### src/rtl/frame_hdr_insert_cw16_if.sv
// Stream interfaces around frame_hdr_insert_cw16: the counted upstream beat stream
// (count/final_cnt) and the header-tagged downstream stream (thdr/tlast).
interface frame_cnt_if #(
    parameter int DATA_WIDTH  = 32,
    parameter int TUSER_WIDTH = 32
);
    logic                   tvalid;
    logic                   tready;
    logic [DATA_WIDTH-1:0]  tdata;
    logic [15:0]            count;
    logic                   final_cnt;
    logic [TUSER_WIDTH-1:0] tuser;

    modport master (output tvalid, tdata, count, final_cnt, tuser, input tready);
    modport slave  (input tvalid, tdata, count, final_cnt, tuser, output tready);
endinterface

interface frame_hdr_if #(
    parameter int DATA_WIDTH  = 32,
    parameter int TUSER_WIDTH = 32
);
    logic                   tvalid;
    logic                   tready;
    logic [DATA_WIDTH-1:0]  tdata;
    logic [TUSER_WIDTH-1:0] tuser;
    logic                   thdr;
    logic                   tlast;

    modport master (output tvalid, tdata, tuser, thdr, tlast, input tready);
    modport slave  (input tvalid, tdata, tuser, thdr, tlast, output tready);
endinterface

### src/rtl/frame_hdr_insert_cw16.sv
// Inserts a {tuser[15:0], seq_num} header beat ahead of every count==0-delimited frame.
// Optional FRAME_HDR_DROP_CNT_EN adds a saturating drop_cnt of beats discarded while hunting.
module frame_hdr_insert_cw16 #(
    parameter int DATA_WIDTH  = 32,
    parameter int TUSER_WIDTH = 32,
    parameter int SEQ_WIDTH   = 16
) (
    input  logic        clk,
    input  logic        async_reset_n,
    frame_cnt_if.slave  s_axis,
    frame_hdr_if.master m_axis
`ifdef FRAME_HDR_DROP_CNT_EN
    ,
    output logic [15:0] drop_cnt
`endif
);

    typedef enum logic [1:0] {
        ST_HUNT = 2'd0,
        ST_HDR  = 2'd1,
        ST_PAY  = 2'd2,
        ST_SOF  = 2'd3
    } state_t;

    state_t                 state_r, state_s;
    logic                   run_r;
    logic                   out_valid_r, out_hdr_r, out_last_r;
    logic [DATA_WIDTH-1:0]  out_data_r;
    logic [TUSER_WIDTH-1:0] out_user_r;
    logic                   out_valid_s, out_hdr_s, out_last_s;
    logic [DATA_WIDTH-1:0]  out_data_s;
    logic [TUSER_WIDTH-1:0] out_user_s;
    logic                   hold_full_r, hold_last_r;
    logic [DATA_WIDTH-1:0]  hold_data_r;
    logic [TUSER_WIDTH-1:0] frame_tuser_r;
    logic [SEQ_WIDTH-1:0]   seq_num_r;
    logic                   err_flag_r;
    logic [DATA_WIDTH-1:0]  hdr_word_s;
    logic                   out_free_s, s_ready_s, s_fire_s, hunting_s;
    logic                   sof_hit_s, discard_s, hold_clr_s;

    assign out_free_s = ~out_valid_r | m_axis.tready;
    // run_r keeps tready low while in reset so every output reads 0 there
    assign s_ready_s  = run_r & out_free_s & ~hold_full_r & (state_r != ST_HDR);
    assign s_fire_s   = s_axis.tvalid & s_ready_s;
    assign hunting_s  = (state_r == ST_HUNT) | (state_r == ST_SOF);
    assign sof_hit_s  = s_fire_s & hunting_s & (s_axis.count == 16'd0);
    assign discard_s  = s_fire_s & hunting_s & (s_axis.count != 16'd0);

    assign s_axis.tready = s_ready_s;
    assign m_axis.tvalid = out_valid_r;
    assign m_axis.tdata  = out_data_r;
    assign m_axis.tuser  = out_user_r;
    assign m_axis.thdr   = out_hdr_r;
    assign m_axis.tlast  = out_last_r;

    // State register
    always_ff @(posedge clk or negedge async_reset_n) begin
        if (!async_reset_n) begin
            state_r <= ST_HUNT;
        end else begin
            state_r <= state_s;
        end
    end

    // Next-state logic
    always_comb begin
        state_s = state_r;
        case (state_r)
            ST_HUNT: begin
                if (sof_hit_s) state_s = ST_HDR;
                else           state_s = ST_HUNT;
            end
            ST_SOF: begin
                if (sof_hit_s)      state_s = ST_HDR;
                else if (discard_s) state_s = ST_HUNT;
                else                state_s = ST_SOF;
            end
            // Header leaves while the held first beat moves into the output register
            ST_HDR: begin
                if (out_free_s) state_s = hold_last_r ? ST_SOF : ST_PAY;
                else            state_s = ST_HDR;
            end
            ST_PAY: begin
                if (s_fire_s && s_axis.final_cnt) state_s = ST_SOF;
                else                              state_s = ST_PAY;
            end
            default: state_s = ST_HUNT;
        endcase
    end

    // Output register next values; the header is loaded as soon as the count==0 beat is taken
    always_comb begin
        hdr_word_s                 = {DATA_WIDTH{1'b0}};
        hdr_word_s[31:16]          = s_axis.tuser[15:0];
        hdr_word_s[SEQ_WIDTH-1:0]  = seq_num_r;
        out_valid_s = out_valid_r;
        out_data_s  = out_data_r;
        out_user_s  = out_user_r;
        out_hdr_s   = out_hdr_r;
        out_last_s  = out_last_r;
        hold_clr_s  = 1'b0;
        case (state_r)
            ST_HUNT, ST_SOF: begin
                if (sof_hit_s) begin
                    out_valid_s = 1'b1;
                    out_data_s  = hdr_word_s;
                    out_user_s  = s_axis.tuser;
                    out_hdr_s   = 1'b1;
                    out_last_s  = 1'b0;
                end else if (out_free_s) begin
                    out_valid_s = 1'b0;
                end else begin
                    out_valid_s = out_valid_r;
                end
            end
            ST_HDR: begin
                if (out_free_s) begin
                    out_valid_s = 1'b1;
                    out_data_s  = hold_data_r;
                    out_user_s  = frame_tuser_r;
                    out_hdr_s   = 1'b0;
                    out_last_s  = hold_last_r;
                    hold_clr_s  = 1'b1;
                end else begin
                    hold_clr_s  = 1'b0;
                end
            end
            ST_PAY: begin
                if (s_fire_s) begin
                    out_valid_s = 1'b1;
                    out_data_s  = s_axis.tdata;
                    out_user_s  = frame_tuser_r;
                    out_hdr_s   = 1'b0;
                    out_last_s  = s_axis.final_cnt;
                end else if (out_free_s) begin
                    out_valid_s = 1'b0;
                end else begin
                    out_valid_s = out_valid_r;
                end
            end
            default: begin
                out_valid_s = 1'b0;
            end
        endcase
    end

    // Output register
    always_ff @(posedge clk or negedge async_reset_n) begin
        if (!async_reset_n) begin
            out_valid_r <= 1'b0;
            out_data_r  <= {DATA_WIDTH{1'b0}};
            out_user_r  <= {TUSER_WIDTH{1'b0}};
            out_hdr_r   <= 1'b0;
            out_last_r  <= 1'b0;
        end else begin
            out_valid_r <= out_valid_s;
            out_data_r  <= out_data_s;
            out_user_r  <= out_user_s;
            out_hdr_r   <= out_hdr_s;
            out_last_r  <= out_last_s;
        end
    end

    // Hold register, frame metadata, sequence number and error flag
    always_ff @(posedge clk or negedge async_reset_n) begin
        if (!async_reset_n) begin
            run_r         <= 1'b0;
            hold_full_r   <= 1'b0;
            hold_last_r   <= 1'b0;
            hold_data_r   <= {DATA_WIDTH{1'b0}};
            frame_tuser_r <= {TUSER_WIDTH{1'b0}};
            seq_num_r     <= {SEQ_WIDTH{1'b0}};
            err_flag_r    <= 1'b0;
        end else begin
            run_r <= 1'b1;
            if (sof_hit_s) begin
                hold_full_r   <= 1'b1;
                hold_last_r   <= s_axis.final_cnt;
                hold_data_r   <= s_axis.tdata;
                frame_tuser_r <= s_axis.tuser;
            end else if (hold_clr_s) begin
                hold_full_r   <= 1'b0;
            end
            if (hold_clr_s) begin
                seq_num_r <= seq_num_r + SEQ_WIDTH'(1'b1);
            end
            err_flag_r <= err_flag_r | (discard_s & (state_r == ST_SOF));
        end
    end

`ifdef FRAME_HDR_DROP_CNT_EN
    logic [15:0] drop_cnt_r;

    // Saturating count of beats discarded while hunting for a frame start
    always_ff @(posedge clk or negedge async_reset_n) begin
        if (!async_reset_n) begin
            drop_cnt_r <= 16'd0;
        end else if (discard_s && (drop_cnt_r != 16'hFFFF)) begin
            drop_cnt_r <= drop_cnt_r + 16'd1;
        end
    end

    assign drop_cnt = drop_cnt_r;
`endif

endmodule

### src/flat_wrapper.sv
// flat-port wrapper written by rule: the top's interface ports become plain ports
module frame_hdr_insert_cw16_flat 
#(
    parameter int DATA_WIDTH  = 32,
    parameter int TUSER_WIDTH = 32,
    parameter int SEQ_WIDTH   = 16
)
  (clk, async_reset_n, s_axis_tvalid, s_axis_tdata, s_axis_count, s_axis_final_cnt, s_axis_tuser, s_axis_tready, m_axis_tvalid, m_axis_tdata, m_axis_tuser, m_axis_thdr, m_axis_tlast, m_axis_tready);
  frame_cnt_if #(.DATA_WIDTH(DATA_WIDTH), .TUSER_WIDTH(TUSER_WIDTH)) s_axis_i ();
  frame_hdr_if #(.DATA_WIDTH(DATA_WIDTH), .TUSER_WIDTH(TUSER_WIDTH)) m_axis_i ();
  input  logic clk;
  input  logic async_reset_n;
  input wire logic [$bits(s_axis_i.tvalid)-1:0] s_axis_tvalid;
  input wire logic [$bits(s_axis_i.tdata)-1:0] s_axis_tdata;
  input wire logic [$bits(s_axis_i.count)-1:0] s_axis_count;
  input wire logic [$bits(s_axis_i.final_cnt)-1:0] s_axis_final_cnt;
  input wire logic [$bits(s_axis_i.tuser)-1:0] s_axis_tuser;
  output wire logic [$bits(s_axis_i.tready)-1:0] s_axis_tready;
  output wire logic [$bits(m_axis_i.tvalid)-1:0] m_axis_tvalid;
  output wire logic [$bits(m_axis_i.tdata)-1:0] m_axis_tdata;
  output wire logic [$bits(m_axis_i.tuser)-1:0] m_axis_tuser;
  output wire logic [$bits(m_axis_i.thdr)-1:0] m_axis_thdr;
  output wire logic [$bits(m_axis_i.tlast)-1:0] m_axis_tlast;
  input wire logic [$bits(m_axis_i.tready)-1:0] m_axis_tready;
  assign s_axis_i.tvalid = s_axis_tvalid;
  assign s_axis_i.tdata = s_axis_tdata;
  assign s_axis_i.count = s_axis_count;
  assign s_axis_i.final_cnt = s_axis_final_cnt;
  assign s_axis_i.tuser = s_axis_tuser;
  assign s_axis_tready = s_axis_i.tready;
  assign m_axis_tvalid = m_axis_i.tvalid;
  assign m_axis_tdata = m_axis_i.tdata;
  assign m_axis_tuser = m_axis_i.tuser;
  assign m_axis_thdr = m_axis_i.thdr;
  assign m_axis_tlast = m_axis_i.tlast;
  assign m_axis_i.tready = m_axis_tready;
  frame_hdr_insert_cw16 #(.DATA_WIDTH(DATA_WIDTH), .TUSER_WIDTH(TUSER_WIDTH), .SEQ_WIDTH(SEQ_WIDTH)) u_core (.clk(clk), .async_reset_n(async_reset_n), .s_axis(s_axis_i), .m_axis(m_axis_i));
endmodule
### config.mk
export PLATFORM = ihp-sg13g2
export DESIGN_NAME = frame_hdr_insert_cw16_flat
export DESIGN_NICKNAME = d
export VERILOG_FILES = /design/src/rtl/frame_hdr_insert_cw16_if.sv /design/src/rtl/frame_hdr_insert_cw16.sv /design/src/flat_wrapper.sv
export SDC_FILE = /design/constraint.sdc
export NUM_CORES = 1
export LEC_CHECK = 0
export CAP_MARGIN = 20
export CORE_MARGIN = 20
export CORE_UTILIZATION = 65
export CTS_CLUSTER_SIZE = 5
export DETAILED_ROUTE_END_ITERATION = 6
export DONT_BUFFER_PORTS = 1
export HOLD_SLACK_MARGIN = 0.06
export PLACE_DENSITY_LB_ADDON = 0.25
export SLEW_MARGIN = 30
export SYNTH_ARGS = -nofsm -noshare
export SYNTH_HDL_FRONTEND = slang
export SYNTH_SLANG_ARGS = --single-unit
### constraint.sdc
create_clock -name clk -period 2.6 [get_ports clk]
set_input_delay 0.39 -clock clk [delete_from_list [all_inputs] [get_ports clk]]
set_output_delay 0.39 -clock clk [all_outputs]
set_load 0.005 [all_outputs]
# Yosys cells after proc, flatten, opt, wreduce, memory -nomap -nowiden
# Cells that the tools add are included.
[totals]
out_inout_bits = 68
inputBits = 85
register_bits = 152
[op_classes]
muxes = 32
bitwise_logic = 11
n_reduce_logical = 7
eq_ne = 7
addsub = 1
[op_table]
columns = ["operator", "n"]
rows = [
  ["32-bit 2-to-1 mux", 6],
  ["32-bit one-hot mux with 3 select lines", 2],
  ["1-bit 2-to-1 mux", 17],
  ["16-bit by 1-bit adder with 16-bit output (second input constant)", 1],
  ["16-bit logical NOT", 1],
  ["16-bit nonzero test", 1],
  ["1-bit one-hot mux with 3 select lines", 3],
  ["2-bit by 1-bit inequality test with 1-bit output (second input constant)", 4],
  ["2-bit one-hot mux with 4 select lines", 1],
  ["1-bit AND", 7],
  ["2-bit 2-to-1 mux", 3],
  ["2-bit equality test (second input constant)", 2],
  ["3-bit AND reduction", 1],
  ["2-bit by 1-bit equality test with 1-bit output (second input constant)", 1],
  ["2-bit logical NOT", 1],
  ["1-bit NOT", 2],
  ["1-bit bitwise OR", 2],
  ["2-bit nonzero test", 1],
  ["2-bit OR reduction", 1],
  ["1-bit logical AND", 1],
]

# Logic depth before layout (Yosys ltp)
# Gate-level depths: netlist (run 1).
[depth]
ltp_word = 11
ltp_mapped = 9
ltp_nobuf = 4

# Least setup slack after synthesis (run 1)
# No wires, ideal clock.
[synth_timing]
path_type = "input-to-reg"
from = "input port s_axis_count[13]"
to = "register u_core.hold_data_r[10]"
cell_stages = 6
setup_slack_ns = 1.286
t_required_ns = 2.478
arrival_time_ns = 1.193
cell_sequence = "nor4_2 -> and4_1 -> and3_1 -> buf_8 -> buf_8 -> mux2_1"
[synth_between]
elab_chain_len = 2
[synth_lines]
columns = ["item", "line", "rtl"]
rows = [
  ["start, declared", "flat_wrapper.sv:15", "input wire logic [$bits(s_axis_i.count)-1:0] s_axis_count;"],
  ["16-bit logical NOT", "frame_hdr_insert_cw16.sv:47", "assign sof_hit_s = s_fire_s & hunting_s & (s_axis.count == 16'd0);"],
  ["1-bit AND", "frame_hdr_insert_cw16.sv:47", ""],
  ["end signal, assigned", "frame_hdr_insert_cw16.sv:171", "hold_data_r <= {DATA_WIDTH{1'b0}};"],
  ["end signal, assigned", "frame_hdr_insert_cw16.sv:180", "hold_data_r <= s_axis.tdata;"],
  ["end, declared", "frame_hdr_insert_cw16.sv:34", "logic [DATA_WIDTH-1:0] hold_data_r;"],
]
# Every way passes these cells.
# A chain may end at the register's enable or synchronous reset.

# Worst setup path in the final report (run 1)
[layout_timing]
from = "register u_core.state_r[0]"
to = "register u_core.hold_data_r[11]"
[layout_between]
elab_chain_len = 5
word_cells_on_any_way = 8
classes_between = "2 x eq/ne; 5 x bitwise; 1 x reduce/logical"
[layout_lines]
columns = ["item", "line", "rtl"]
rows = [
  ["start, declared", "frame_hdr_insert_cw16.sv:25", "state_t state_r, state_s;"],
  ["start signal, assigned", "frame_hdr_insert_cw16.sv:62", "state_r <= state_s;"],
  ["2-bit by 1-bit inequality test with 1-bit output", "frame_hdr_insert_cw16.sv:44", "assign s_ready_s = run_r & out_free_s & ~hold_full_r & (state_r != ST_HDR);"],
  ["1-bit AND", "frame_hdr_insert_cw16.sv:44", ""],
  ["1-bit AND", "frame_hdr_insert_cw16.sv:45", "assign s_fire_s = s_axis.tvalid & s_ready_s;"],
  ["1-bit AND (*) (2 in a row)", "frame_hdr_insert_cw16.sv:47", ""],
]
# Every way passes the cells marked *; elsewhere a longest branch is shown, timed or not.

==> results of run 1 <==
## layer usage
layer	vias up	global-route usage
Metal1	2225	-
Metal2	2078	0.2399
Metal3	94	0.1454
Metal4	0	0.0008109
Metal5	-	0
## cells by family after synthesis
kind of cell | synth area share
AOI/OAI and AO/OA | 0.05472
xor gates and xnor gates | 0.01779
buffers and inverters | 0.04824
DFF | 0.5705
muxes | 0.2474
other | 0.0005560
and+or+nand+nor | 0.06075
## power by group through the flow
stage,Combinational [mW],Clock (mW),Sequential (mW)
final,1.32,2.64,4.09
after CTS,1.32,2.65,4.12
after global routing,1.44,2.76,4.14
after global placement,1.27,0,4.13
after floorplan,1.17,0,4.00
after detailed placement,1.31,0,4.14
## final cells by class
class | instances | area share
Clock inverter | 8 | 0.003025
Clock buffer | 49 | 0.1045
Sequential cell | 152 | 0.5173
Inverter | 19 | 0.007185
Multi-Input combinational cell | 349 | 0.3453
Timing Repair Buffer | 44 | 0.02219
Tie cell | 1 | 0.0005042
## registers in the layout (all words and copies together), names as in the netlist
register,count
u_core.run_r,1
u_core.m_axis.tvalid,1
u_core.m_axis.thdr,1
u_core.seq_num_r,16
u_core.hold_data_r,32
u_core.hold_last_r,1
u_core.m_axis.tdata,32
u_core.m_axis.tlast,1
u_core.m_axis.tuser,32
u_core.hold_full_r,1
u_core.frame_tuser_r,32
u_core.state_r,2
## through the flow
stage	total power, mW	utilization	worst slack, ns	cells
floorplan	5.168	-	1.286	559
global placement	5.400	0.6689	0.8439	565
detailed placement	5.445	0.6689	0.7971	565
CTS	8.092	0.7495	0.7888	622
global route	8.343	0.7495	0.6186	622
finish	8.051	0.7495	0.7768	622
## how the worst min path moves through the flow
| stage | startpoint | to | slack [ns] |
|---|---|---|---|
| 6_report | async_reset_n | u_core.m_axis.tuser[29] | 0.13 |
| 5_1_grt | s_axis_tuser[19] | u_core.frame_tuser_r[19] | 0.12 |
| 4_1_cts | s_axis_tuser[19] | u_core.frame_tuser_r[19] | 0.13 |
| 3_5_place_dp | u_core.seq_num_r[10] | u_core.seq_num_r[10] | 0.28 |
| 3_3_place_gp | u_core.seq_num_r[10] | u_core.seq_num_r[10] | 0.28 |
| 2_1_floorplan | u_core.seq_num_r[7] | u_core.seq_num_r[7] | 0.27 |
## cell usage in the layout, fill, tap and decap left out, types with 4 or more instances in the layout
cell type / n
a21oi_1: 19
a22oi_1: 17
buf_1: 44
buf_16: 16
buf_8: 33
dfrbpq_1: 152
inv_1: 27
mux2_1: 178
nand2_1: 5
nand2b_1: 19
nand3_1: 5
nand4_1: 5
nor2_1: 22
nor3_1: 4
nor4_2: 4
o21ai_1: 35
xnor2_1: 16
==> flow_metrics.py, run 1 <==
metrics = {
    "yosys": {
        "syn_avg_cell_area_um2": 23.35,
        "synth_most_common_cell": "mux2_1",
        "synth_cells": 559,
        "ys_types": 30,
        "synth_seq_area_share": 0.5705,
        "synth_common_cells": "mux2_1 (178), dfrbpq_1 (152), o21ai_1 (35)",
        "yosys_most_used_dff": "dfrbpq_1",
        "syn_area_um2": 13050,
        "synth_top_cell_area_share": 0.5705,
        "synth_warnings": 1,
        "synthTopCellsByArea": "dfrbpq_1 (57%), mux2_1 (25%), o21ai_1 (2.4%)",
        "yosys.area.top_type": "dfrbpq_1",
        "synth-seq-cells": 152,
        "syn-num-nets": 644,
    },
    "drt": {
        "viasPerCell": 7.069,
        "finalWirelength_mm": 23.20,
        "drt_iter0_markers": 204,
        "route.detailed.drc": 0,
        "routedWlPerCell_um": 37.29,
        "vias": 4397,
        "wl_metal3_mm": 10.23,
        "postRouteAntennaNets": 0,
        "wl_metal4_um": 564,
        "highest_layer": "Metal4",
        "metal2Wirelength_mm": 12.40,
        "dr.pass1.iters": 4,
    },
    "clock_tree": {
        "cts_made_buffers": 49,
        "clk_latency_ns": 0.37,
        "path_clk_slew_ns": 0.03,
        "tritoncts": "done",
        "cts_max_path_buffers": 3,
        "cts_setup_buffers": 0,
        "cts_hold_buf": 0,
        "cts-root-buf": "buf_8",
        "cts-htree-levels": 5,
        "clock_sinks": 152,
        "cts_resized": 0,
    },
    "pwr": {
        "pwr-share-comb": 0.164,
        "swShare": 0.2048,
        "cellLeakagePower_nw": 422.1,
        "power.density_nw_per_um2": 559.3,
        "power.internal_mw": 6.402,
        "p_sw_mw": 1.649,
        "seqPwrFrac": 0.508,
        "pwr-share-clk": 0.328,
        "irDropWorstVdd_mv": 5.587,
    },
    "global_route": {
        "grt_pass1_vias": 4735,
        "grt_pass1_wl_mm": 35.13,
        "grt_use_total": 0.09378,
        "antenna_found_initial": 0,
        "grt_max_degree": 153,
        "grt_overflow": 0,
    },
    "floorplanning": {
        "rows": 36,
        "die_area_um2": 33020,
        "tap_cells": 0,
        "num_io_pins": 153,
        "die_y_um": 181.7,
        "core_area_um2": 19200,
        "chipWidth_um": 181.7,
        "start_util": 0.6797,
    },
    "worst_setup_path": {
        "crit_type": "reg -> reg",
        "crit_fanout": 8,
        "cpMaxStageDelayCell": "nor2_1",
        "crit_cells": 7,
        "startpoint_type": "flop",
        "r2r_end": "u_core.hold_data_r[11]",
        "worstPathCellList": "nor2b_1 > buf_1 > nor2_1 > and3_1 > buf_1 > buf_1 > mux2_1",
        "critical_path_buf_inv_count": 3,
        "cpMostUsedCell": "buf_1",
        "r2r_start": "u_core.state_r[0]",
        "crit_family": "simple AND/OR/NAND/NOR gates",
        "crit_start": "u_core.state_r[0]",
        "cp.arrival_ns": 2.07,
        "reg2reg_slack_ns": 0.78,
        "crit_path_max_incr_delay_ns": 0.28,
        "r2r_cells": 7,
        "cp.required_ns": 2.84,
        "endpoint": "u_core.hold_data_r[11]",
        "critPathCaptureType": "flop",
    },
    "finish": {
        "fin_area_um2": 14390,
        "nNetsFinal": 701,
        "fillers": 697,
        "drive_gt1_frac": 0.09003,
        "register_area_um2": 7446,
        "multi_input_area_um2": 4970,
        "area_growth_pct": 10.27,
        "diodes": 0,
    },
    "sta": {
        "relSlewSlack": 0.8360,
        "finalHoldViolations": 0,
        "rsz0062_at_grt": "no",
        "holdWs_ns": 0.1310,
        "post-route-min-period_ns": 1.823,
        "worst_pin_slew_ns": 0.4113,
        "fin_crit_sh": 0.7012,
        "setup_viol": 0,
        "fin_skew_ns": 0.007309,
        "fmax_ghz": 0.5485,
        "drv_fanout": 1,
        "slew_violations": 0,
        "setup_tns_ns": 0,
    },
    "status": {
        "failed_checks": "max-fanout violations",
        "status": "finished, violations left",
    },
    "job": {
        "maxCapViolCount": 0,
    },
    "placement": {
        "placed_area_um2": 12850,
        "port-buffer-count": 0,
        "dp_hpwl_mm": 16.50,
        "place.gp.congestion": 0.5367,
    },
    "worst_hold_path": {
        "hold_class": "in -> async",
    },
}
No activity file was read; power rests on OpenSTA's default activity.
==> run 2, diff against run 1 <==
--- a/config.mk
+++ b/config.mk
@@ -5,9 +5,10 @@
 export SDC_FILE = /design/constraint.sdc
 export NUM_CORES = 1
 export LEC_CHECK = 0
+export ABC_AREA = 1
 export CAP_MARGIN = 20
 export CORE_MARGIN = 20
-export CORE_UTILIZATION = 65
+export CORE_UTILIZATION = 61
 export CTS_CLUSTER_SIZE = 5
 export DETAILED_ROUTE_END_ITERATION = 6
 export DONT_BUFFER_PORTS = 1
==> constraint.sdc (replaced) <==
create_clock -name clk -period 1.85 [get_ports clk]
set_input_delay 0.2775 -clock clk [delete_from_list [all_inputs] [get_ports clk]]
set_output_delay 0.2775 -clock clk [all_outputs]
set_load 0.005 [all_outputs]
==> flow_metrics.py, run 2 <==
metrics = {
    "yosys": {
        "syn_avg_cell_area_um2": 20.46,
        "synth-seq-cells": 152,
        "synthSimpleGateAreaFrac": 0.08777,
        "ys_types": 26,
        "synth_cells": 591,
        "synth_comb_area_leader": "multiplexers",
        "synth_most_common_cell": "dfrbpq_1",
        "synth_xor_area_frac": 0.01200,
        "synth_common_cells": "dfrbpq_1 (152), mux2_1 (86), o21ai_1 (65)",
        "synth_warnings": 1,
        "syn-num-nets": 676,
        "synth_seq_area_share": 0.6157,
        "yosys.area.top_type": "dfrbpq_1",
        "synthTopCellsByArea": "dfrbpq_1 (62%), mux2_1 (13%), o21ai_1 (4.9%)",
        "yosys_most_used_dff": "dfrbpq_1",
        "muxShareOfSynthArea": 0.1290,
        "synth_compound_area_frac": 0.1172,
        "syn_area_um2": 12090,
        "synth_top_cell_area_share": 0.6157,
    },
    "worst_hold_path": {
        "hold_class": "in -> async",
    },
    "worst_setup_path": {
        "cp.arrival_ns": 1.90,
        "worstPathCellList": "inv_8 > nand2_2 > inv_1 > nor2_1 > and3_1 > nand2_1 > nor2_1 > nor2_1 > nor2_1 > buf_2 > buf_2 > buf_4 > nor2_1 > a21oi_1",
        "startpoint_type": "flop",
        "crit_family": "simple AND/OR/NAND/NOR gates",
        "reg2reg_slack_ns": 0.18,
        "crit_path_max_incr_delay_ns": 0.23,
        "cpMaxStageDelayCell": "dfrbpq_1",
        "r2r_end": "u_core.m_axis.tuser[26]",
        "cpMostUsedCell": "nor2_1",
        "critical_path_buf_inv_count": 5,
        "cp.required_ns": 2.07,
        "crit_fanout": 8,
        "crit_type": "reg -> reg",
        "r2r_cells": 14,
        "critPathCaptureType": "flop",
        "r2r_start": "u_core.state_r[1]",
    },
    "global_route": {
        "grt_overflow": 0,
        "grt_pass1_vias": 5120,
        "grt_max_degree": 153,
        "grt_use_total": 0.1007,
        "antenna_found_initial": 0,
        "grt_pass1_wl_mm": 37.82,
    },
    "sta": {
        "setup_viol": 0,
        "relSlewSlack": 0.8970,
        "worst_pin_slew_ns": 0.2581,
        "setup_tns_ns": 0,
        "post-route-min-period_ns": 1.675,
        "fin_crit_sh": 0.9052,
        "setup_ws_ns": 0.1755,
        "fmax_ghz": 0.5972,
        "rsz0062_at_grt": "no",
        "slew_violations": 0,
        "drv_fanout": 2,
        "holdWs_ns": 0.03865,
        "fin_skew_ns": 0.006241,
        "finalHoldViolations": 0,
    },
    "clock_tree": {
        "clk_latency_ns": 0.37,
        "path_clk_slew_ns": 0.02,
        "cts_made_buffers": 49,
        "tritoncts": "done",
        "cts-root-buf": "buf_8",
        "cts_max_path_buffers": 3,
        "cts_setup_buffers": 0,
        "cts-htree-levels": 5,
        "clock_sinks": 152,
    },
    "pwr": {
        "pwr-share-comb": 0.205,
        "power.density_nw_per_um2": 820.9,
        "power.internal_mw": 9.311,
        "swShare": 0.2348,
        "seqPwrFrac": 0.491,
        "cellLeakagePower_nw": 407.5,
        "irDropWorstVdd_mv": 11.93,
        "p_sw_mw": 2.857,
        "pwr-share-clk": 0.304,
    },
    "finish": {
        "area_growth_pct": 22.56,
        "final_common_cell": "dfrbpq_1",
        "fillers": 685,
        "multi_input_area_um2": 4186,
        "diodes": 0,
        "nNetsFinal": 807,
        "final_cell_mix": "dfrbpq_1 (152), mux2_1 (86), o21ai_1 (65)",
        "drive_gt1_frac": 0.09615,
        "register_area_um2": 7446,
    },
    "job": {
        "maxCapViolCount": 0,
    },
    "drt": {
        "drt_iter0_markers": 242,
        "finalWirelength_mm": 24.75,
        "routedWlPerCell_um": 34.00,
        "dr.pass1.iters": 4,
        "route.detailed.drc": 0,
        "viasPerCell": 6.762,
        "postRouteAntennaNets": 0,
        "vias": 4923,
    },
    "placement": {
        "port-buffer-count": 0,
        "place.gp.congestion": 0.6299,
        "pre_cts_ws_ns": 0.1027,
        "dp_hpwl_mm": 16.28,
    },
    "floorplanning": {
        "die_area_um2": 32690,
        "tap_cells": 0,
        "core_area_um2": 19140,
        "chipWidth_um": 180.8,
        "num_io_pins": 153,
        "die_y_um": 180.8,
        "rows": 36,
        "start_util": 0.6320,
    },
    "status": {
        "failed_checks": "max-fanout violations",
        "status": "finished, violations left",
    },
}
-- run 2: worst max path at each step --
stage	start	to	slack [ns]	depth (start not counted)
after CTS	u_core.state_r[1]	u_core.m_axis.tuser[26]	0.05	14
final	u_core.state_r[1]	u_core.m_axis.tuser[26]	0.18	14
after global routing	u_core.state_r[1]	u_core.m_axis.tdata[12]	0.007	13
after global placement	u_core.state_r[1]	u_core.m_axis.tuser[31]	0.16	14
after detailed placement	s_axis_count[8]	u_core.m_axis.tuser[31]	0.10	10
after floorplan	u_core.state_r[1]	u_core.seq_num_r[15]	0.33	9
-- run 2: through the flow --
stage / total power [mW] / utilization / cells / instance area [um^2]
3_3_place_gp: 8.243 / 0.6424 / 612 / 12290
3_5_place_dp: 8.330 / 0.6424 / 612 / 12290
4_1_cts: 12.13 / 0.7710 / 725 / 14760
6_report: 12.17 / 0.7746 / 728 / 14820
5_1_grt: 12.67 / 0.7746 / 728 / 14820
2_1_floorplan: 7.534 / - / 591 / 12090
-- run 2: routing by layer --
| metal | part of all wire | global-route usage | vias up | routed length, um |
|---|---|---|---|---|
| Metal1 | - | - | 2449 | - |
| Metal4 | 0.016 | 0.001094 | 0 | 386 |
| Metal5 | 0 | 0 | - | 0 |
| Metal3 | 0.44 | 0.1543 | 87 | 10810 |
| Metal2 | 0.55 | 0.2596 | 2387 | 13560 |
-- run 2: power by group through the flow --
stage | clock (mW) | combinational, mW | sequential, mW
CTS | 3.71 | 2.41 | 6.00
detailed placement | 0 | 2.30 | 6.03
global route | 3.87 | 2.74 | 6.05
finish | 3.70 | 2.49 | 5.98
global placement | 0 | 2.23 | 6.02
floorplan | 0 | 1.71 | 5.83
-- run 2: layout make-up --
type / instances / share of cell area
clock buffers: 49 / 0.1015
clock inverters: 8 / 0.002938
inverters: 32 / 0.01273
multi-input cells: 370 / 0.2824
flip-flops and latches: 152 / 0.5023
tie cells: 1 / 0.0004896
repair buffers: 116 / 0.09767
-- run 2: kinds of logic after synthesis --
logic type,count (synthesis)
buffers and inverters,68
other,1
DFF,152
AOI/OAI and AO/OA,145
xor gates and xnor gates,10
muxes,86
and+or+nand+nor,129
-- run 2: what timing repair did --
action / 4_1_cts / 5_1_grt
hold buffers: 56 / 3
hold endpoints to repair: 56 / 3
gates resized for setup: 0 / 8
setup endpoints to repair: 0 / 16
==> run 3, diff against run 2 <==
--- a/config.mk
+++ b/config.mk
@@ -7,13 +7,15 @@
 export LEC_CHECK = 0
 export ABC_AREA = 1
 export CAP_MARGIN = 20
+export CELL_PAD_IN_SITES_DETAIL_PLACEMENT = 1
+export CELL_PAD_IN_SITES_GLOBAL_PLACEMENT = 1
 export CORE_MARGIN = 20
-export CORE_UTILIZATION = 61
+export CORE_UTILIZATION = 50
 export CTS_CLUSTER_SIZE = 5
 export DETAILED_ROUTE_END_ITERATION = 6
 export DONT_BUFFER_PORTS = 1
 export HOLD_SLACK_MARGIN = 0.06
-export PLACE_DENSITY_LB_ADDON = 0.25
+export PLACE_DENSITY_LB_ADDON = 0.1
 export SLEW_MARGIN = 30
 export SYNTH_ARGS = -nofsm -noshare
 export SYNTH_HDL_FRONTEND = slang
==> constraint.sdc (replaced) <==
create_clock -name clk -period 1.73 [get_ports clk]
set_input_delay 0.2595 -clock clk [delete_from_list [all_inputs] [get_ports clk]]
set_output_delay 0.2595 -clock clk [all_outputs]
set_load 0.005 [all_outputs]
==> flow_metrics.py, run 3 (same netlist as run 2, synthesis figures left out) <==
metrics = {
    "pwr": {
        "irDropWorstVdd_mv": 7.140,
        "power.density_nw_per_um2": 872.8,
        "cellLeakagePower_nw": 585.5,
        "finalPower_mw": 13.14,
    },
    "clock_tree": {
        "clock_sinks": 152,
        "cts-htree-levels": 5,
        "path_clk_slew_ns": 0.02,
        "tritoncts": "done",
        "cts-root-buf": "buf_8",
        "clk_latency_ns": 0.37,
        "cts_made_buffers": 49,
        "cts_max_path_buffers": 3,
    },
    "finish": {
        "fin_cells": 744,
        "drive_gt1_frac": 0.1075,
        "utilization": 0.6421,
        "diodes": 0,
        "area_growth_pct": 24.45,
        "fillers": 1295,
        "final_common_cell": "dfrbpq_1",
        "fin_area_um2": 15050,
        "final_cell_mix": "dfrbpq_1 (151), mux2_1 (86), dlygate4sd3_1 (66)",
        "nNetsFinal": 823,
    },
    "floorplanning": {
        "start_util": 0.5159,
        "num_io_pins": 153,
        "rows": 40,
        "core_area_um2": 23440,
        "die_y_um": 195.5,
        "chipWidth_um": 195.5,
        "tap_cells": 0,
        "die_area_um2": 38230,
    },
    "sta": {
        "drv_fanout": 1,
        "relSlewSlack": 0.8999,
        "fmax_ghz": 0.6245,
        "worst_pin_slew_ns": 0.2509,
        "setup_viol": 0,
        "fin_skew_ns": 0.005967,
        "finalHoldViolations": 0,
        "fin_crit_sh": 0.9256,
        "holdWs_ns": 0.004038,
        "post-route-min-period_ns": 1.601,
        "slew_violations": 0,
        "rsz0062_at_grt": "no",
    },
    "worst_setup_path": {
        "startpoint_type": "flop",
        "cp.arrival_ns": 1.84,
        "crit_start": "u_core.seq_num_r[0]",
        "r2r_start": "u_core.seq_num_r[0]",
        "cp.required_ns": 1.97,
        "r2r_end": "u_core.seq_num_r[14]",
        "critPathCaptureType": "flop",
        "r2r_cells": 11,
        "reg2reg_slack_ns": 0.13,
        "crit_fanout": 4,
        "crit_type": "reg -> reg",
    },
    "drt": {
        "routedWlPerCell_um": 36.35,
        "finalWirelength_mm": 27.05,
        "vias": 4956,
        "route.detailed.drc": 0,
        "postRouteAntennaNets": 0,
        "viasPerCell": 6.661,
        "drt_iter0_markers": 241,
        "dr.pass1.iters": 4,
    },
    "global_route": {
        "grt_pass1_vias": 5448,
        "antenna_found_initial": 0,
        "grt_max_degree": 135,
        "grt_overflow": 0,
        "grt_use_total": 0.09393,
        "grt_pass1_wl_mm": 40.99,
    },
    "placement": {
        "dp.cells": 616,
        "dp_hpwl_mm": 17.77,
        "port-buffer-count": 0,
        "placed_area_um2": 12310,
        "place.gp.congestion": 0.6180,
    },
    "job": {
        "maxCapViolCount": 0,
    },
    "status": {
        "failed_checks": "max-fanout violations",
        "status": "finished, violations left",
    },
    "worst_hold_path": {
        "hold_class": "in -> async",
    },
}
==> run 3: changes by cell type in the layout (fill, tap and decap cells not counted), sizes merged <==
cell,delta
buf,+9
dlygate4sd3,+7
==> run 3: report_power, final <==
part	switching (mW)	internal, mW
clock network	1.21	2.75
registers	0.427	5.97
logic	1.48	1.29
total	3.13	10.0
==> run 3: final cells by class <==
cell class                 instances  area [um^2]  area share
clock inverter                     8        43.55    0.002893
timing repair buffer             132         1657      0.1101
inverter                          32        188.7     0.01254
sequential                       152         7448      0.4948
tie                                1        7.258   0.0004822
multi-input combinational        370         4204      0.2793
clock buffer                      49         1504     0.09993
==> run 3: what timing repair did <==
action	4_1_cts	5_1_grt
hold buffers	66	0
setup endpoints to repair	27	85
gates resized for setup	3	17
setup buffers	0	2
endpoints found under the hold margin	85	0
pin swaps	0	2
==> run 3: routing by layer <==
layer,track usage,routed length [um]
Metal2,0.2340,14510
Metal3,0.1507,12160
Metal4,0,374
Metal5,0,0
==> run 3: worst max-delay path: stages, from the launching register on <==
cell	delay (ns)
dfrbpq_1	0.21
nand2_1	0.15
nor3_2	0.16
nand4_1	0.14
buf_2	0.11
nor3_2	0.13
nand3_1	0.14
nor3_2	0.10
buf_1	0.14
nand2_2	0.07
nor2_1	0.07
a21oi_1	0.05
==> run 3: metrics by stage <==
stage	TNS, ns	setup slack [ns]
after global routing	0	0.005558
after floorplan	0	0.2132
after CTS	0	0.004951
final	0	0.1288
after detailed placement	-0.3868	-0.04108
after global placement	0	0.09471
==> run 3: worst max path at each step <==
stage | to | slack, ns | cells past startpoint
global route | u_core.m_axis.tuser[18] | 0.006 | 14
floorplan | u_core.seq_num_r[15] | 0.21 | 9
detailed placement | u_core.m_axis.tuser[8] | -0.04 | 12
finish | u_core.seq_num_r[14] | 0.13 | 11
CTS | u_core.m_axis.tuser[10] | 0.005 | 14
global placement | u_core.m_axis.tdata[19] | 0.09 | 12
